## config.mk

```make
export PLATFORM = asap7
export DESIGN_NAME = select4_rr
export DESIGN_NICKNAME = d
export VERILOG_FILES = /design/src/rtl/select4_rr.sv
export SDC_FILE = /design/constraint.sdc
export NUM_CORES = 1
export LEC_CHECK = 0
export ABC_AREA = 1
export BUFFER_PORTS_ARGS = -buffer_cell BUFx4_ASAP7_75t_R
export CAP_MARGIN = 25
export CELL_PAD_IN_SITES_DETAIL_PLACEMENT = 1
export CELL_PAD_IN_SITES_GLOBAL_PLACEMENT = 1
export CORE_AREA = 1 1 7.7 7.9
export CORNER = TC
export CTS_CLUSTER_SIZE = 10
export DETAILED_ROUTE_END_ITERATION = 6
export DIE_AREA = 0 0 8.7 8.9
export PLACE_DENSITY_LB_ADDON = 0.12
export SKIP_LAST_GASP = 1
export SYNTH_ARGS = -nofsm -noshare
export SYNTH_HDL_FRONTEND = slang
export SYNTH_SLANG_ARGS = --single-unit
```

## constraint.sdc

```tcl
# times in ps, capacitances in fF
create_clock -name clk -period 350 [get_ports clk]
set_clock_uncertainty 5 [all_clocks]
set_input_delay 17.5 -clock clk [delete_from_list [all_inputs] [get_ports clk]]
set_output_delay 17.5 -clock clk [all_outputs]
set_load 0.5 [all_outputs]
```

## src/rtl/select4_rr.sv

```systemverilog
// Round-robin arbiter that drives sel/valid for a downstream 4:1 selector, with a bounded dwell per grant.
// Latency: a request sampled at edge t is granted at t+1. All outputs come straight from flops.
// Backpressure: the consumer ends a grant early with release_in. Grants hand over back-to-back with no idle cycle.
//
// Ports:
//   clk, rst_n  - clock; asynchronous active-low reset
//   en          - arbitration enable. Dropping it ends the live grant.
//   req[3:0]    - request lines. Bit i asks for selector input i.
//   release_in  - one-cycle pulse from the consumer that ends the current grant
//   sel[1:0]    - select index for the 4:1 selector. Holds its last value while idle.
//   valid       - sel is a live grant
//   gnt[3:0]    - one-hot copy of sel while valid, otherwise 0
//   hold_cnt    - cycles elapsed in the current grant, 0..MAX_HOLD-1
module select4_rr #(
  parameter int MAX_HOLD = 4
) (
  input  logic       clk,
  input  logic       rst_n,
  input  logic       en,
  input  logic [3:0] req,
  input  logic       release_in,
  output logic [1:0] sel,
  output logic       valid,
  output logic [3:0] gnt,
  output logic [3:0] hold_cnt
);

  typedef enum logic {
    IDLE  = 1'b0,
    GRANT = 1'b1
  } state_t;

  localparam logic [3:0] HOLD_LAST = 4'(MAX_HOLD - 1);

  state_t     state_q, state_d;
  logic [1:0] ptr_q, ptr_d;
  logic [1:0] sel_q, sel_d;
  logic       valid_q, valid_d;
  logic [3:0] gnt_q, gnt_d;
  logic [3:0] hold_q, hold_d;

  logic [1:0] pick_base;
  logic [1:0] winner;
  logic       grant_end;

  // Search ptr+1, ptr+2, ptr+3, then ptr itself. The last-granted index
  // therefore loses ties, but it still wins when it is the only requester.
  function automatic logic [1:0] rr_pick(input logic [1:0] last, input logic [3:0] r);
    logic [1:0] win;
    logic [1:0] idx;
    logic       found;
    win   = last;
    found = 1'b0;
    for (int i = 1; i <= 4; i++) begin
      idx = last + 2'(i);
      if (!found && r[idx]) begin
        win   = idx;
        found = 1'b1;
      end
    end
    return win;
  endfunction

  always_comb begin
    state_d   = state_q;
    ptr_d     = ptr_q;
    sel_d     = sel_q;
    valid_d   = valid_q;
    gnt_d     = gnt_q;
    hold_d    = hold_q;

    // A grant that is ending updates ptr to sel in the same cycle. Search
    // from sel so that the same-cycle re-arbitration already sees the new ptr.
    pick_base = (state_q == GRANT) ? sel_q : ptr_q;
    winner    = rr_pick(pick_base, req);
    grant_end = release_in || !req[sel_q] || (hold_q == HOLD_LAST) || !en;

    case (state_q)
      IDLE: begin
        if (en && (|req)) begin
          state_d = GRANT;
          sel_d   = winner;
          gnt_d   = 4'b0001 << winner;
          valid_d = 1'b1;
          hold_d  = 4'd0;
        end
      end
      GRANT: begin
        if (!grant_end) begin
          hold_d = hold_q + 4'd1;
        end else begin
          ptr_d = sel_q;
          if (en && (|req)) begin
            sel_d   = winner;
            gnt_d   = 4'b0001 << winner;
            valid_d = 1'b1;
            hold_d  = 4'd0;
          end else begin
            // sel is left alone so the selector input does not move while idle.
            state_d = IDLE;
            valid_d = 1'b0;
            gnt_d   = 4'd0;
            hold_d  = 4'd0;
          end
        end
      end
      default: begin
        state_d = IDLE;
        valid_d = 1'b0;
        gnt_d   = 4'd0;
        hold_d  = 4'd0;
      end
    endcase
  end

  // ptr resets to 3 so that index 0 has first priority.
  always_ff @(posedge clk or negedge rst_n) begin
    if (!rst_n) begin
      state_q <= IDLE;
      ptr_q   <= 2'd3;
      sel_q   <= 2'd0;
      valid_q <= 1'b0;
      gnt_q   <= 4'd0;
      hold_q  <= 4'd0;
    end else begin
      state_q <= state_d;
      ptr_q   <= ptr_d;
      sel_q   <= sel_d;
      valid_q <= valid_d;
      gnt_q   <= gnt_d;
      hold_q  <= hold_d;
    end
  end

  assign sel      = sel_q;
  assign valid    = valid_q;
  assign gnt      = gnt_q;
  assign hold_cnt = hold_q;

endmodule
```

==> results.txt, run 1 <==
The logs give 0 for the number of max-slew violations in the final report and 0 for the remaining routing DRC violations. Sorting the synthesized cells by area gives the leading types as DFFASRHQNx1 (30%), OAI21x1 (11%), NAND2x1 (10%). The library cells used most frequently in the layout, excluding fill and tap cells, are INVx1 (20), NAND2x1 (20), BUFx4 (18). The final critical delay including setup and external delays is 335 ps, and the die span in y is 8.90 microns. The setup slack on the worst flop-to-flop path was 15 ps; the worst reg-to-reg path cell count was 11.

The layout cell share with drive strength beyond 1 was 29.8%; the cell area after layout was 21.9 sq um. For the worst setup path, the data arrival time is 355 ps. The count of buffers added on input and output ports is 18.

The largest total area in the synthesized netlist belongs to DFFASRHQNx1. The share of the synthesized area in compound gates (AO/OA/AOI/OAI) was 19.8%; the number of standard cells after synthesis was 139. The final layout contains 187 nets. For this configuration, the core starts out at a cell density of 39.0%. Headroom to the max-slew limit came out at 79.3%. The clock net in this run drives a total of 14 sinks. After synthesis, the largest family of logic cells by area is simple AND/OR/NAND/NOR gates. The synthesized netlist devotes 3.83% of its cell area to XOR and XNOR gates. Entering global routing, the biggest net connects 15 pins.

The adder-cell share of the synthesized area is 0%. For the worst-case clock buffer depth, the log shows 2. The via count of the first global-routing pass is 1268.

Detailed placement ended at an HPWL of 272 microns. Clock latency on the worst-skew pair: 43 ps. In this run the standard cell core region covers 44.8 sq um.

The largest stage delay on the critical path was 64 ps. The number of unique standard cell types used by synthesis is 26. At the placement stage, the worst setup path has a slack of 10.6 ps. The flip-flop and latch count after synthesis was 14; the detailed-route vias per instance was 5.25. The tools report the overall fraction of global-route tracks in use as 5.61%. After detailed placement, the total cell area comes to 21.2 sq um. Tracing the worst setup path back leads to its startpoint at state_q. For the via total after detailed routing, the log shows 1196. Cell at the slowest stage of the critical path: DFFASRHQNx1.

The overall die width is 8.70 microns. Overall power consumption after layout is estimated at 344 uW. Row generation in the floorplan step produced 25 rows. The critical path ends at gnt[1].

The signal on the critical path passes through BUFx6f -> INVx8 -> NAND2x2 -> NAND2x2 -> XOR2x1 -> NAND2x2 -> NAND2x2 -> AOI21x1 -> XOR2x2 -> NAND2x1 -> OAI21x1. The first global-routing pass estimated 552 microns of wire. The routed wire length per instance was 1.35 microns; the global route total overflow was 0. The tools report the endpoint of the lowest-slack register-to-register path as gnt[1]. The worst setup path is of the flip-flop to flip-flop kind. At the pin with the least slew margin, the transition time is 66.3 ps. The startpoint identified for the worst register-to-register timing path is state_q. The run gives 0 as the count of cells resized by post-cts repair. The cell family contributing the most delay on the critical path is simple AND/OR/NAND/NOR gates. VDD sags by at most 2.38 mV. For the number of H-tree levels, the log shows 1. Peak fanout along the critical path: 9. STA classifies the critical path endpoint as a flip-flop.

Clock-pin slew was measured on the worst setup and hold paths at 27 ps. The tools report the count of routing violations after the opening detailed-route iteration as 29. TritonCTS built the clock tree. The worst path meets setup with 14.6 ps of slack. The endpoint required time on the critical path came out at 370 ps. The tools report the detailed-router iteration count before antenna repair as 2. Clock root buffer: BUFx2. The path class of the lowest-slack min-delay path was primary input to async pin. The number of max-cap violations is 0, and the post-synthesis share of cell area spent on and, or, nand and nor gates is 36.4%. 19 I/O pins were placed.

For the highest clock rate, the log shows 2980 MHz. The most frequent cell on the critical path was NAND2x2. The area of the die came out at 77.4 sq um.

In this run the static leakage power is 0.0151 uW. For the final weighted congestion in routability-driven placement, the log shows 0.507. Count of synthesis-stage warnings from yosys: 1. The worst setup path is launched from a flip-flop. Of the synthesized area, sequential elements account for 30.3%. The critical path contains buffers and inverters numbering 2 combined.

After detailed routing, the total wire length is 307 microns. The critical path runs through a total of 11 cells. The area growth from synthesis to layout is 25.2%. The number of buffers added by the clock tree synthesis step was 3; the portion of the clock cycle consumed by the worst path in the final layout was 95.8%. The top cell type by area accounts for 30.3% of the synthesized area. 0 antenna diodes ended up in the layout.

The mean area per synthesized cell came out at 0.126 sq um. The power per standard cell area is 15700 nW/um^2, and the final count of negative-setup-slack endpoints is 0. For the number of nets with antenna violations after routing, the log shows 0. The synthesized area was 17.5 sq um; the final hold violation count was 0. The flow ran to the end, and the final reports show no timing, DRC or antenna violations.
-- worst register-to-register path, delay by kind of cell (launching register included) --
kind	cells	stage delay [ps]
and+or+nand+nor	5	91
xor gates and xnor gates	2	77
DFF	1	64
buffers and inverters	2	45
AOI/OAI and AO/OA	2	34
-- through the flow --
stage	setup TNS (ps)	cells	hold slack, ps	utilization, %
finish	0	228	6.42	48.8
floorplan	0	152	-14.2	-
global route	-1.27	228	7.65	48.8
detailed placement	0	220	19.3	47.3
CTS	0	226	7.32	48.5
global placement	0	220	19.1	47.3
-- worst min-delay path by stage --
stage / start / end / slack, ps / cells after the start
3_5_place_dp: rst_n / gnt[0] / 19 / 1
2_1_floorplan: rst_n / ptr_q[0] / -14 / 0
6_report: rst_n / gnt[0] / 6 / 3
5_1_grt: rst_n / gnt[0] / 8 / 3
3_3_place_gp: rst_n / gnt[0] / 19 / 1
4_1_cts: rst_n / gnt[0] / 7 / 3
-- cell usage after synthesis --
cell type / number
NAND3x1: 2
AO21x1: 7
XOR2x1: 1
AND2x4: 1
INVx1: 20
OR3x1: 4
NOR2x2: 1
XOR2x2: 2
AND2x2: 4
DFFASRHQNx1: 14
NAND2x1: 20
BUFx6f: 1
AND3x1: 3
BUFx12f: 1
INVx8: 1
AND4x1: 1
OAI21x1: 17
INVx4: 1
AOI21x1: 4
TIEHIx1: 1
NAND2x2: 8
NOR3x2: 1
NOR2x1: 17
XNOR2x1: 1
OA21x2: 4
INVx2: 2
-- sequential cells by signal, indices dropped and copies added, names as in the netlist --
name and count:
gnt 4, hold_cnt 4, ptr_q 2, sel 2, state_q 1, valid 1
-- final cells by class --
| type | count | area, sq um |
|---|---|---|
| sequential | 14 | 5.31 |
| clock buffer | 4 | 0.394 |
| fill | 337 | 22.9 |
| tap | 50 | 1.46 |
| multi-input combinational | 98 | 10.5 |
| tie | 14 | 0.612 |
| timing repair buffer | 24 | 2.39 |
| inverter | 24 | 1.22 |
-- per-layer routing --
metal	vias up	part of all wire, %	wire [microns]	GRT usage, %
M7	-	0	0	0
M6	0	0	0	0
M5	0	2.6	8	2.04
M4	10	5.2	16	1.59
M3	34	52	159	11.9
M2	659	40	122	11.6
M1	493	-	-	-
-- where the power goes --
group	switching (uW)	total, uW	internal [uW]
clock	15.8	34.1	18.3
sequential	9.65	66.9	57.2
combinational	140	243	103
-- kinds of logic after synthesis --
| logic type | Yosys count |
|---|---|
| compound gates | 32 |
| xor+xnor | 4 |
| simple gates | 62 |
| flops | 14 |
| other cells | 1 |
| buf+inv | 26 |
-- repair_timing --
| item | 4_1_cts | 5_1_grt |
|---|---|---|
| hold buffers | 2 | 0 |
| setup buffers | 0 | 2 |
| setup endpoints to repair | 0 | 4 |
| endpoints found under the hold margin | 14 | 0 |
(Power assumes the default switching activity.)
==> inputs of run 2 (changes only) <==
Settings changed: CTS_BUF_LIST from default to BUFx4_ASAP7_75t_R BUFx8_ASAP7_75t_R.
==> results.txt, run 2 (synthesized netlist as in run 1, its figures left out) <==
The first-pass GRT wire length is 552 microns (unchanged). The endpoint required time on the critical path is 376 ps (was 370 ps). The number of buffer cells added on primary ports came out at 18 (unchanged). Die span in y: 8.90 microns (unchanged). TritonCTS built the clock tree.

The routed wire length per instance was 1.35 microns (about the same); the placed instance area was 21.2 sq um (unchanged). The area of the core is 44.8 sq um (unchanged), and the static leakage is 0.0151 uW (about the same). The pin count of the biggest net entering global routing is 15 (unchanged), and the final hold violation count is 0 (unchanged). Startpoint-to-endpoint class of the critical path: flip-flop to flip-flop (unchanged). The detailed-route vias per instance came out at 5.23 (was 5.25). The overall die width is 8.70 microns (unchanged). Final critical delay including setup and external delays: 335 ps (about the same).

The highest clock rate was 2990 MHz (was 2980 MHz); the number of max-slew violations in the final report was 0 (unchanged). The effective utilization at floorplan was 39.0% (unchanged). The number of buffers added by the clock tree synthesis step was 3 (unchanged); the number of H-tree levels was 1 (unchanged). The number of placement rows came out at 25 (unchanged). The tools report the nature of the critical path endpoint as a flip-flop (unchanged).

The cell area after layout was 21.9 sq um (unchanged). The run finished with clean final reports. The signed area change from the synthesized netlist to the final layout is 25.2% (unchanged).

The clock root buffer was BUFx4 (was BUFx2). The logs give 0 (unchanged) for the final count of negative-setup-slack endpoints and 0 ps (unchanged) for the final total negative setup slack. The detailed-router iteration count before antenna repair was 2 (unchanged); the layout filler cell count was 334 (was 337). The run gives 0 (unchanged) as the number of nets with antenna violations after routing. The portion of the clock cycle consumed by the worst path in the final layout works out to 95.7% (was 95.8%). The layout cell share with drive strength beyond 1 came out at 29.4% (was 29.8%).

The startpoint type of the worst setup path is a flip-flop (unchanged). The total chip power was 347 uW (was 344 uW). The number of top-level pins is 19 (unchanged).

The via count of the first global-routing pass is 1273 (was 1268). The worst voltage drop across the vdd grid is 2.38 mV (about the same), and the power per standard cell area is 15800 nW/um^2 (was 15700 nW/um^2). The pin slew with the least headroom to its limit works out to 67.3 ps (was 66.3 ps).

The count of routing violations after the opening detailed-route iteration was 29 (unchanged). The peak fanout along the critical path was 9 (unchanged). Commonest non-fill, non-tap cells in the layout: BUFx4 (21), INVx1 (20), NAND2x1 (20) (was INVx1 (20), NAND2x1 (20), BUFx4 (18)). The final weighted congestion in routability-driven placement was 0.507 (unchanged); the area of the multi-input gates was 10.5 sq um (unchanged).

The total inserted antenna cells is 0 (unchanged), and the storage element area is 5.31 sq um (unchanged). The tools report the remaining routing DRC violations as 0 (unchanged). The logs give 186 (was 187) for the number of nets in the finished design and 79.0% (was 79.3%) for the tightest slew margin relative to the limit. The run gives 77.4 sq um (unchanged) as the area of the die. The path class of the lowest-slack min-delay path was primary input to async pin (unchanged). Worst hold slack after final layout: 3.09 ps (was 6.42 ps). The worst-case clock buffer depth is 2 (unchanged). The total wire length is 306 microns (was 307 microns), and the via total after detailed routing is 1187 (was 1196). The run gives 49 ps (was 43 ps) as the clock latency on the worst-skew pair.

The overall fraction of global-route tracks in use is 5.60% (was 5.61%), and the number of clock sinks is 14 (unchanged). The logs give 0 (unchanged) for the count of cells resized by post-cts repair and 0 (unchanged) for the number of max-cap violations. The worst endpoint data arrival time is 361 ps (was 355 ps), and the global route total overflow is 0 (unchanged). For the estimated wirelength of the detail-placed design, the log shows 272 microns (unchanged).

The clock edge transition at the registers on the reported setup and hold paths was 19 ps (was 27 ps). The leading cell type in the layout, fill and taps excluded is BUFx4.
## run 2: changes by cell type in the layout (fill, tap and decap cells not counted)
cell	change
BUFx2	-3
BUFx4	+3
BUFx3	-1
## run 2: power by group
| group | switching, uW | total (uW) | leakage, uW | internal (uW) |
|---|---|---|---|---|
| clock | 15.5 | 40.5 | 0.000597 | 25.0 |
| combinational | 139 | 240 | 0.0123 | 100 |
| sequential | 9.62 | 67.0 | 0.00226 | 57.4 |
## run 2: final cells by class
| type | instances | area share (%) |
|---|---|---|
| tie cells | 14 | 2.80 |
| repair buffers | 23 | 10.5 |
| flip-flops and latches | 14 | 24.2 |
| multi-input cells | 98 | 48.0 |
| well taps | 50 | 6.66 |
| clock buffers | 4 | 2.20 |
| inverters | 24 | 5.59 |
## run 2: critical path, stage by stage (launching register included)
cell	delay (ps)
DFFASRHQNx1	62
BUFx6f	30
INVx8	14
NAND2x2	11
NAND2x2	23
XOR2x1	39
NAND2x2	18
NAND2x2	25
AOI21x1	19
XOR2x2	38
NAND2x1	14
OAI21x1	15
## run 2: routing by layer
metal | global-route usage, % | wire (microns) | vias up
M7 | 0 | 0 | -
M6 | 0 | 0 | 0
M5 | 1.87 | 6 | 0
M4 | 1.59 | 13 | 9
M3 | 11.8 | 160 | 27
M2 | 11.7 | 126 | 660
M1 | - | - | 491
## run 2: timing repair
action                                 4_1_cts  5_1_grt
endpoints found under the hold margin       14        0
setup buffers                                0        1
hold buffers                                 2        0
setup endpoints to repair                    0        3
## run 2: final timing paths
path                       startpoint       end  slack [ps]  cells after the start
min in group clk                   en   state_q          19                      4
hold reg to reg                 valid     valid          53                      1
setup reg to reg              state_q    gnt[1]          15                     11
setup / recovery              state_q    gnt[1]          15                     11
hold / removal                  rst_n    gnt[0]           3                      3
max in group asynchronous       rst_n  ptr_q[0]         296                      3
## run 2: stage by stage
stage / utilization (%) / cells / setup slack (ps)
after global routing: 48.8 / 227 / -0.173
after detailed placement: 47.3 / 220 / 10.6
after CTS: 48.7 / 226 / 11.8
after floorplan: - / 152 / 24.0
after global placement: 47.3 / 220 / 18.6
final: 48.8 / 227 / 15.1
==> inputs of run 3 (changes only) <==
Settings changed: CORE_AREA 1 1 7.7 7.9 to 1 1 8.2 8.4, DIE_AREA 0 0 8.7 8.9 to 0 0 9.2 9.4.
==> results.txt, run 3 (synthesized netlist as in run 1, its figures left out) <==
The switching share of power was 47.6% (was 47.4%); the highest clock rate was 3000 MHz (was 2990 MHz). The logs give 0.523 (was 0.507) for the final weighted congestion in routability-driven placement and 0 (unchanged) for the final hold violation count. Path class of the lowest-slack min-delay path: primary input to async pin (unchanged).

The flow ran to the end, and the final reports show no timing, DRC or antenna violations. For the part of the power in the clock network, the log shows 11.9% (was 11.7%). For the effective utilization at floorplan, the log shows 33.7% (was 39.0%). The number of H-tree levels is 1 (unchanged), and the utilization after layout is 42.4% (was 48.8%).

The run gives 8 (was 29) as the count of routing violations after the opening detailed-route iteration. The nature of the critical path endpoint is a flip-flop (unchanged). For the number of buffers added by the clock tree synthesis step, the log shows 3 (unchanged).

The worst-case clock buffer depth was 2 (unchanged); the layout cell share with drive strength beyond 1 was 29.4% (unchanged). The signed area change from the synthesized netlist to the final layout is 25.8% (was 25.2%), and the placed instance area is 21.4 sq um (was 21.2 sq um). The peak fanout along the critical path is 9 (unchanged). The final count of negative-setup-slack endpoints is 0 (unchanged), and the cell-internal power is 180 uW (was 183 uW). The tools report the overall fraction of global-route tracks in use as 4.96% (was 5.60%). The clock edge transition at the registers on the reported setup and hold paths works out to 19 ps (about the same).

The estimated wirelength of the detail-placed design is 279 microns (was 272 microns), and the static leakage is 0.0151 uW (about the same). The total chip power is 344 uW (was 347 uW). The leading cell type in the layout, fill and taps excluded was BUFx4 (unchanged). The pin count of the biggest net entering global routing is 15 (unchanged), and the die span in y is 9.40 microns (was 8.90 microns). The worst reg-to-reg path cell count was 11 (unchanged); the sequential share of power was 19.5% (was 19.3%).

The endpoint required time on the critical path is 377 ps (was 376 ps). Most frequent cell on the critical path: NAND2x2 (unchanged). For the via total after detailed routing, the log shows 1194 (was 1187).

The cell area after layout came out at 22.0 sq um (was 21.9 sq um). The logs give 0 (unchanged) for the number of nets with antenna violations after routing and 163 uW (was 164 uW) for the net load switching power. Startpoint type of the worst setup path: a flip-flop (unchanged). Commonest non-fill, non-tap cells in the layout: BUFx4 (21), INVx1 (20), NAND2x1 (20) (unchanged). List of cells traversed by the critical path: BUFx6f -> INVx8 -> NAND2x2 -> NAND2x2 -> XOR2x1 -> NAND2x2 -> NAND2x2 -> AOI21x1 -> XOR2x2 -> NAND2x1 -> OAI21x1 (unchanged). The total inserted antenna cells is 0 (unchanged). The detailed-route vias per instance came out at 5.17 (was 5.23). The area of the multi-input gates is 10.5 sq um (unchanged), and the number of max-cap violations is 0 (unchanged).

For the combinational power share, the log shows 68.6% (was 69.0%). Routed wire length per instance: 1.35 microns (about the same). The total wire length is 311 microns (was 306 microns). Power per standard cell area: 15600 nW/um^2 (was 15800 nW/um^2). The global route total overflow was 0 (unchanged). The layout filler cell count was 362 (was 334); the number of nets in the finished design was 186 (unchanged). The via count of the first global-routing pass came out at 1252 (was 1273). The detailed-router iteration count before antenna repair came out at 4 (was 2). The number of max-slew violations in the final report is 0 (unchanged). The number of buffer cells added on primary ports was 18 (unchanged). The portion of the clock cycle consumed by the worst path in the final layout works out to 95.4% (was 95.7%). The overall die width is 9.20 microns (was 8.70 microns). TritonCTS built the clock tree. The endpoint of the lowest-slack register-to-register path is gnt[3] (was gnt[1]). The run gives 564 microns (was 552 microns) as the first-pass GRT wire length.

The worst endpoint data arrival time is 361 ps (about the same). The logs give 0 (unchanged) for the remaining routing DRC violations and 86.5 sq um (was 77.4 sq um) for the area of the die. The count of cells resized by post-cts repair was 0 (unchanged); the clock latency on the worst-skew pair was 49 ps (about the same). The run gives 5.31 sq um (unchanged) as the storage element area. The final critical delay including setup and external delays is 334 ps (was 335 ps). The startpoint-to-endpoint class of the critical path was flip-flop to flip-flop (unchanged).

The cell at the slowest stage of the critical path is DFFASRHQNx1 (unchanged). The logs give 0 ps (unchanged) for the final total negative setup slack and 19 (unchanged) for the number of top-level pins. Launching point of the worst reg2reg path: state_q (unchanged).

Pin slew with the least headroom to its limit: 69.0 ps (was 67.3 ps). The tools report the setup slack on the worst flop-to-flop path as 16 ps (was 15 ps). Setup repair after global routing left no endpoint under its margin. The number of clock sinks was 14 (unchanged); the worst voltage drop across the vdd grid was 2.28 mV (was 2.38 mV). The tools report the clock root buffer as BUFx4 (unchanged). The largest stage delay on the critical path was 62 ps (about the same). The logs give 52.0 sq um (was 44.8 sq um) for the area of the core and 27 (was 25) for the number of placement rows.

The run gives 78.4% (was 79.0%) as the tightest slew margin relative to the limit.
## run 3: cell counts in the layout (fill, tap and decap cells not counted)
No cell type changed its count.
## run 3: metal layers
metal | wire [microns] | track usage [%] | up-vias | share of wire (%)
M7 | 0 | 0 | - | 0
M6 | 0 | 0 | 0 | 0
M5 | 8 | 1.49 | 0 | 2.6
M4 | 16 | 1.58 | 8 | 5.1
M3 | 158 | 10.4 | 31 | 51
M2 | 128 | 10.6 | 664 | 41
M1 | - | - | 491 | -
## run 3: power groups by stage
stage / Clock [uW] / Sequential [uW] / Combinational (uW)
floorplan: 0 / 67.4 / 204
global placement: 0 / 68.1 / 237
detailed placement: 0 / 68.1 / 239
CTS: 41.1 / 67.2 / 239
global route: 42.4 / 67.9 / 250
finish: 40.7 / 67.1 / 236
## run 3: layout make-up
type,instances,area share [%]
sequential,14,24.1
inverter,24,5.56
tap,54,7.15
timing repair buffer,23,10.5
clock buffer,4,2.19
tie,14,2.78
multi-input combinational,98,47.7
## run 3: how the worst max path moves through the flow
stage               cells after the start    start     end
CTS                                    11  state_q  gnt[1]
floorplan                              11  state_q  gnt[1]
detailed placement                     11  state_q  gnt[1]
finish                                 11  state_q  gnt[3]
global placement                       11  state_q  gnt[3]
global route                           11  state_q  gnt[1]
## run 3: what timing repair did
action | 4_1_cts | 5_1_grt
endpoints found under the hold margin | 14 | 0
setup buffers | 0 | 0
hold buffers | 2 | 0
## run 3: per-stage QoR
| stage | std cells | hold slack (ps) | setup WS [ps] |
|---|---|---|---|
| final | 231 | 2.74 | 16.2 |
| after global routing | 231 | 4.98 | 3.72 |
| after CTS | 231 | 3.55 | 15.4 |
| after detailed placement | 225 | 19.8 | 14.9 |
| after global placement | 225 | 19.3 | 19.9 |
| after floorplan | 152 | -14.2 | 24.0 |
## run 3: critical path, delay by kind of cell, from the launching register on
kind / cells / cell delay [ps]
simple gates: 5 / 92
compound gates: 2 / 33
buf+inv: 2 / 43
flops: 1 / 62
xor+xnor: 2 / 77
